[src/rtl/cache_mem_arbiter.sv]
// Serializes icache (read) and dcache (read/write) word requests onto one RAM port.
// Optional perf counters: define CACHE_MEM_ARBITER_PERF_EN.
module cache_mem_arbiter #(
  parameter int unsigned STARVE_MAX = 4
) (
  input  logic        CLK,
  input  logic        RST,
  input  logic        iREN,
  input  logic [31:0] iaddr,
  output logic        iwait,
  output logic [31:0] iload,
  input  logic        dREN,
  input  logic        dWEN,
  input  logic [31:0] daddr,
  input  logic [31:0] dstore,
  output logic        dwait,
  output logic [31:0] dload,
  output logic        ramREN,
  output logic        ramWEN,
  output logic [31:0] ramaddr,
  output logic [31:0] ramstore,
  input  logic [31:0] ramload,
  input  logic        ramready
`ifdef CACHE_MEM_ARBITER_PERF_EN
  ,
  output logic [31:0] dcount,
  output logic [31:0] icount,
  output logic [31:0] stallcount
`endif
);

  typedef enum logic [1:0] {IDLE, D_ACC, I_ACC} state_t;

  state_t     r_state, w_next;
  logic [3:0] r_starve;
  logic       w_dreq, w_force, w_d_done, w_i_done;

  assign w_dreq   = dREN | dWEN;
  assign w_force  = iREN && (r_starve == 4'(STARVE_MAX));
  assign w_d_done = ~dwait;
  assign w_i_done = ~iwait;

  always_ff @(posedge CLK) begin
    if (RST) r_state <= IDLE;
    else     r_state <= w_next;
  end

  // Strobes and completion are driven from the live request so an abort
  // drops the RAM access in the same cycle.
  always_comb begin
    w_next   = r_state;
    iwait    = 1'b1;
    dwait    = 1'b1;
    iload    = '0;
    dload    = '0;
    ramREN   = 1'b0;
    ramWEN   = 1'b0;
    ramaddr  = '0;
    ramstore = '0;
    if (!RST) begin
      case (r_state)
        IDLE: begin
          if (w_dreq && !w_force) w_next = D_ACC;
          else if (iREN)          w_next = I_ACC;
        end
        D_ACC: begin
          if (!w_dreq) begin
            w_next = IDLE;
          end else begin
            ramaddr = daddr;
            if (dWEN) begin
              ramWEN   = 1'b1;
              ramstore = dstore;
            end else begin
              ramREN = 1'b1;
            end
            if (ramready) begin
              dwait  = 1'b0;
              dload  = dWEN ? 32'h0 : ramload;
              w_next = IDLE;
            end
          end
        end
        I_ACC: begin
          if (!iREN) begin
            w_next = IDLE;
          end else begin
            ramREN  = 1'b1;
            ramaddr = iaddr;
            if (ramready) begin
              iwait  = 1'b0;
              iload  = ramload;
              w_next = IDLE;
            end
          end
        end
        default: w_next = IDLE;
      endcase
    end
  end

  // Counts dcache wins over a waiting icache; at STARVE_MAX the icache is forced in.
  always_ff @(posedge CLK) begin
    if (RST)
      r_starve <= '0;
    else if (w_i_done || (r_state == IDLE && !iREN))
      r_starve <= '0;
    else if (w_d_done && iREN && r_starve != 4'(STARVE_MAX))
      r_starve <= r_starve + 4'd1;
  end

`ifdef CACHE_MEM_ARBITER_PERF_EN
  logic [31:0] r_dcount, r_icount, r_stallcount;

  always_ff @(posedge CLK) begin
    if (RST) begin
      r_dcount     <= '0;
      r_icount     <= '0;
      r_stallcount <= '0;
    end else begin
      if (w_d_done) r_dcount <= r_dcount + 32'd1;
      if (w_i_done) r_icount <= r_icount + 32'd1;
      if (r_state != IDLE && !ramready) r_stallcount <= r_stallcount + 32'd1;
    end
  end

  assign dcount     = r_dcount;
  assign icount     = r_icount;
  assign stallcount = r_stallcount;
`endif

endmodule

[config.mk]
export PLATFORM = ihp-sg13g2
export DESIGN_NAME = cache_mem_arbiter
export DESIGN_NICKNAME = d
export VERILOG_FILES = /design/src/rtl/cache_mem_arbiter.sv
export SDC_FILE = /design/constraint.sdc
export NUM_CORES = 1
export LEC_CHECK = 0
export BUFFER_PORTS_ARGS = -buffer_cell sg13g2_buf_2
export CAP_MARGIN = 40
export CORE_MARGIN = 22
export CORE_UTILIZATION = 28
export CTS_CLUSTER_SIZE = 5
export DETAILED_ROUTE_END_ITERATION = 8
export PLACE_DENSITY = 0.8
export SLEW_MARGIN = 10
export SYNTH_ARGS = -nofsm -noshare
export SYNTH_HDL_FRONTEND = slang
export SYNTH_SLANG_ARGS = --single-unit
export TNS_END_PERCENT = 100
[constraint.sdc]
create_clock -name CLK -period 1.1 [get_ports CLK]
set_input_delay 0.11 -clock CLK [delete_from_list [all_inputs] [get_ports CLK]]
set_output_delay 0.11 -clock CLK [all_outputs]
set_load 0.005 [all_outputs]
==> impl_metrics.env, run 1 <==
export IMPL_outcome="complete, but fails checks"
export IMPL_violations="setup timing"
export IMPL_num_fill_cells=447
export IMPL_die_y_um=138
export IMPL_stdcell_count=544
export IMPL_ios=266
export IMPL_ys_ff_latch=6
export IMPL_final_setup_viol_count=105
export IMPL_multi_input_area_mm2=0.00192
export IMPL_drc_errors=0
export IMPL_clock_sinks=6
export IMPL_grt_pass1_vias=2578
export IMPL_relSlewSlack_pct=88.7
export IMPL_drt_pass1_iterations=4
export IMPL_finalWirelength_mm=16.1
export IMPL_ir_worst_vdd_v=0.00245
export IMPL_synth_distinct_cells=31
export IMPL_worstPathRequired_ns=0.99
export IMPL_area_growth_pct=130
export IMPL_dp_final_hpwl_mm=13.8
export IMPL_worstHoldStart="ramready"
export IMPL_crit_type="flip-flop to primary output"
export IMPL_ctsLongestPathBuffers=2
export IMPL_rsz0062_at_grt="true"
export IMPL_final_setup_skew_ns=0.000291
export IMPL_synth_cells=235
export IMPL_crit_path_end_kind="primary output"
export IMPL_whs_ns=0.160
export IMPL_viasPerCell=4.99
export IMPL_track_usage_pct=10.6
export IMPL_hold_depth=2
export IMPL_crit_reg2reg_launch="r_state[1]"
export IMPL_reg2reg_slack_ns=0.06
export IMPL_antenna_left=0
export IMPL_netlist_top_cells_area="and2_1 (36%), a22oi_1 (14%), dfrbpq_1 (12%)"
export IMPL_powerDensity_mw_per_mm2=160
export IMPL_gr_total_overflow=0
export IMPL_place_ws_ns=0.0121
export IMPL_slew_viol_final=0
export IMPL_syn_cell_area_mm2=0.00248
export IMPL_clock_fmax_ghz=0.848
export IMPL_yosysSeqAreaShare_pct=11.9
export IMPL_vias=2713
export IMPL_arrival_ns=1.07
export IMPL_drv_cap=0
export IMPL_grt_pass1_wl_mm=21.5
export IMPL_synthFlopType="dfrbpq_1"
export IMPL_hold_viol_final=0
export IMPL_ff2ff_path_depth=5
export IMPL_wire_per_inst_um=29.5
export IMPL_worstPathMaxFanout=7
export IMPL_grt_max_degree=9
export IMPL_ff_latch_area_um2=296
export IMPL_taps=0
export IMPL_finish_utilization_pct=67.2
export IMPL_die_width_um=138
export IMPL_drive_above_1_share_pct=58.1
export IMPL_worst_pin_slew_ns=0.285
export IMPL_cts_hold_buf=0
export IMPL_clk_latency_ns=0.16
export IMPL_rows=24
export IMPL_timing_final_ws_setup_ns=-0.0796
export IMPL_cts_tree="done"
export IMPL_min_to="r_state[0]"
export IMPL_post_place_cells=523
export IMPL_initial_core_util_pct=29.2
export IMPL_antenna_found_initial=0
export IMPL_synth_area_per_cell_um2=10.5
export IMPL_setup_tns_ns=-2.71
export IMPL_synth_top_cell_area_share_pct=35.9
export IMPL_antenna_cells=0
export IMPL_dieArea_mm2=0.0191
export IMPL_htreeDepth=1
export IMPL_synth_top_area_cell="and2_1"
export IMPL_final_nets=680
export IMPL_numCtsBuffers=3
export IMPL_gp_congestion=0.668
export IMPL_yosysWarnings=1
export IMPL_fanout_violations=0
export IMPL_period_share_pct=107
export IMPL_clk_pin_slew_worst_paths_ns=0.03
export IMPL_root_buffer="buf_4"
export IMPL_hold_path_class="input port to flip-flop"
export IMPL_cp_start_kind="flip-flop"
export IMPL_fin_crit_ns=1.18
export IMPL_io_buffers=265
export IMPL_timing_rr_end="r_starve[3]"
export IMPL_core_mm2=0.00849
export IMPL_drt_iter0_markers=166
export IMPL_power_leakage_uw=0.234
## where the power goes
group	internal [uW]	switching [uW]	total, uW
logic	274	185	459
registers	301	3.00	304
clock network	99.2	51.7	151
## what timing repair did
action,4_1_cts,5_1_grt
setup buffers,13,6
resized for setup,40,17
pin swaps,33,63
endpoints found under the hold margin,0,0
setup endpoints to repair,116,125
## area by class of cell
cell class                 count  share of cell area [%]
tie                            6                   0.763
multi-input combinational    203                    33.6
inverter                       4                   0.382
sequential                     6                    5.18
clock buffer                   3                   0.763
timing repair buffer         322                    59.3
## state kept, by name, indices dropped and copies added (netlist names)
signal    cells
r_state       2
r_starve      4
## layout by cell type, fill, tap and decap left out, drive strengths merged
cell    Yosys  layout
buf        21     325
and2       98      98
nor2       37      37
a22oi      32      32
nand2       6       6
tiehi       1       6
dfrbpq      6       6
nor3        5       5
inv         4       4
a21oi       4       4
nor4        3       3
or2         3       3
o21ai       2       2
nand3       2       2
nand2b      2       2
nor2b       2       2
or4         2       2
or3         2       2
a221oi      1       1
a21o        1       1
xnor2       1       1
## synth_stat cells, drive strengths merged, types with 3 or more instances
cell type,instances
nand2,6
dfrbpq,6
a21oi,4
or2,3
and2,98
a22oi,32
buf,21
nor2,37
nor3,5
nor4,3
inv,4
## critical path, stage by stage (launching register included)
cell	delay [ns]
dfrbpq_1	0.17
nand2b_2	0.14
nor4_2	0.18
buf_8	0.14
buf_8	0.08
and2_1	0.11
buf_2	0.09
## worst max-delay path by stage
stage,start,to,slack (ns),cells after the start
after global placement,r_state[1],dload[6],0.04,6
after global routing,r_state[1],dload[20],-0.13,6
final,r_state[1],dload[20],-0.08,6
after CTS,r_state[1],dload[17],-0.06,6
after detailed placement,r_state[1],dload[8],0.01,6
after floorplan,r_state[1],dload[10],0.08,4
## metal layers
layer | track usage, % | wire length, um | up-vias
Metal3 | 19.1 | 8320 | 66
Metal1 | - | - | 1397
Metal5 | 0 | 24 | -
Metal2 | 23.8 | 7380 | 1246
Metal4 | 0 | 343 | 4
## cells by family after synthesis
family	count (synthesis)	synth area share (%)
buffers and inverters	25	11.4
AND/OR/NAND/NOR	162	58.6
XOR/XNOR	1	0.586
other	1	0.293
flip-flops	6	11.9
AO/OA/AOI/OAI	40	17.3
## per-stage QoR
step / power (uW) / area, um^2
after floorplan: 425 / 2510
after global placement: 695 / 5040
after detailed placement: 705 / 5040
after CTS: 897 / 5480
after global routing: 958 / 5700
final: 914 / 5700
Power figures use the tool's default switching activity.
==> run 2: changes to the inputs <==
- CORE_UTILIZATION: 28 -> 33
- PLACE_DENSITY: 0.8 -> 0.89
- clock period: 1.1 -> 1.5 ns (I/O delays scaled with it)
==> run 2 against run 1 <==
The run now ends clean. Clock-buffer cell count stayed put. Register-to-register slack better by 0.37 ns. Critical path depth increased by 1. Worst setup slack better by 0.19 ns. First-iteration DRC count shrank 19%. Via count is 4.9% lower. Combinational power fell by 39%. Total power decreased by 33%. Core utilization grew 2.4 points. Final cell count decreased by 4.4%. Final area decreased by 12%. Sequential power down 27%. Critical path type unchanged. Largest cell class unchanged. Highest routed layer is now Metal4.
==> impl_metrics.env, run 2 (synthesis results as in run 1) <==
export IMPL_arrival_ns=1.24
export IMPL_fin_crit_ns=1.39
export IMPL_io_buffers=265
export IMPL_clock_fmax_ghz=0.719
export IMPL_placed_area_mm2=0.00493
export IMPL_drt_pass1_iterations=4
export IMPL_drc_errors=0
export IMPL_core_mm2=0.00719
export IMPL_cpMaxStageDelayCell="dfrbpq_1"
export IMPL_hold_path_class="input port to flip-flop"
export IMPL_crit_top_cell="buf_2"
export IMPL_die_y_um=131
export IMPL_regMostFlops="r_starve"
export IMPL_worstPathMaxFanout=8
export IMPL_grt_max_degree=9
export IMPL_numCtsBuffers=3
export IMPL_setup_tns_ns=0
export IMPL_crit_path_end_kind="primary output"
export IMPL_drive_above_1_share_pct=54.8
export IMPL_track_usage_pct=11.4
export IMPL_vias=2580
export IMPL_worstPathRequired_ns=1.35
export IMPL_taps=0
export IMPL_layout_common_cells="buf_2 (271), and2_1 (98), nor2_1 (36), a22oi_1 (32), buf_1 (24)"
export IMPL_grt_pass1_vias=2449
export IMPL_rows=22
export IMPL_clock_sinks=6
export IMPL_fanout_violations=0
export IMPL_clk_pin_slew_worst_paths_ns=0.03
export IMPL_drv_cap=0
export IMPL_htreeDepth=1
export IMPL_drt_metal2_wl_mm=6.88
export IMPL_area_growth_pct=102
export IMPL_whs_ns=0.187
export IMPL_largest_register_ffs=4
export IMPL_clk_latency_ns=0.16
export IMPL_dieArea_mm2=0.0171
export IMPL_root_buffer="buf_4"
export IMPL_ir_worst_vdd_v=0.00127
export IMPL_period_share_pct=92.7
export IMPL_finalWirelength_mm=15.2
export IMPL_slew_viol_final=0
export IMPL_antenna_left=0
export IMPL_powerDensity_mw_per_mm2=123
export IMPL_stdcell_area_mm2=0.00500
export IMPL_antenna_cells=0
export IMPL_crit_chain="nand2b_2 > nor2_2 > buf_2 > buf_1 > a22oi_1 > nor2_1 > buf_2"
export IMPL_power_leakage_uw=0.179
export IMPL_finish_utilization_pct=69.6
export IMPL_hold_viol_final=0
export IMPL_crit_type="flip-flop to primary output"
export IMPL_drt_iter0_markers=134
export IMPL_final_common_cell="buf_2"
export IMPL_final_nets=656
export IMPL_timing_final_ws_setup_ns=0.109
export IMPL_ios=266
export IMPL_outcome="complete, no violations"
export IMPL_gp_congestion=0.698
export IMPL_worst_pin_slew_ns=0.279
export IMPL_top_regs="r_starve: 4 flops, r_state: 2 flops"
export IMPL_cp_start_kind="flip-flop"
export IMPL_wire_per_inst_um=29.3
export IMPL_viasPerCell=4.96
export IMPL_initial_core_util_pct=34.5
export IMPL_place_ws_ns=0.193
export IMPL_relSlewSlack_pct=88.9
export IMPL_antenna_found_initial=0
export IMPL_rsz0062_at_grt="false"
export IMPL_ctsLongestPathBuffers=2
export IMPL_dr_wl_metal4_um=374
export IMPL_slowest_delay_ns=0.22
export IMPL_grt_pass1_wl_mm=20.7
export IMPL_final_setup_viol_count=0
export IMPL_final_setup_skew_ns=0.00154
export IMPL_metal3_length_mm=8.00
export IMPL_dp_final_hpwl_mm=14.0
export IMPL_gr_total_overflow=0
export IMPL_cts_tree="done"
export IMPL_die_width_um=131
run 2: changes by cell type in the layout (fill, tap and decap cells not counted), sizes merged:
cell / previous run / this run
buf: 325 / 301
run 2: final timing paths:
check | startpoint | end | slack [ns] | cells past startpoint
max reg2reg | r_state[1] | r_starve[2] | 0.43 | 4
min reg2reg | r_state[0] | r_state[0] | 0.34 | 1
min | ramready | r_state[0] | 0.19 | 2
max | r_state[1] | ramaddr[0] | 0.11 | 7
run 2: layer usage:
metal   global-route usage [%]  vias up  part of all wire [%]
Metal5                       0        -                     0
Metal4                       0        0                   2.5
Metal3                    20.5       76                    52
Metal2                    25.8     1158                    45
Metal1                       -     1346                     -
run 2: per-stage QoR:
| stage | total power (uW) | instances |
|---|---|---|
| after floorplan | 312 | 240 |
| after global placement | 492 | 516 |
| after detailed placement | 499 | 516 |
| after CTS | 616 | 519 |
| after global routing | 648 | 520 |
| final | 616 | 520 |
run 2: worst max-delay path, delay by kind of cell (launching register included):
family / cells / cell delay [ns]
buf+inv: 3 / 0.40
simple gates: 3 / 0.36
flops: 1 / 0.22
compound gates: 1 / 0.11
run 2: what timing repair did:
item / in CTS / in global routing
setup endpoints to repair: 0 / 19
setup buffers: 0 / 1
hold buffers: 0 / 0
endpoints found under the hold margin: 0 / 0
gates resized for setup: 0 / 3
run 2: final cells by class:
cell class | instances | area, um^2
Tie cell | 6 | 43.5
Fill cell | 384 | 2180
Timing Repair Buffer | 298 | 2700
Multi-Input combinational cell | 203 | 1890
Clock buffer | 3 | 43.5
Sequential cell | 6 | 294
Inverter | 4 | 21.8
run 2: where the power goes:
part / switching [uW] / total [uW] / internal (uW)
registers: 2.32 / 223 / 220
logic: 121 / 280 / 159
clock network: 40.4 / 113 / 72.8
total: 163 / 616 / 452
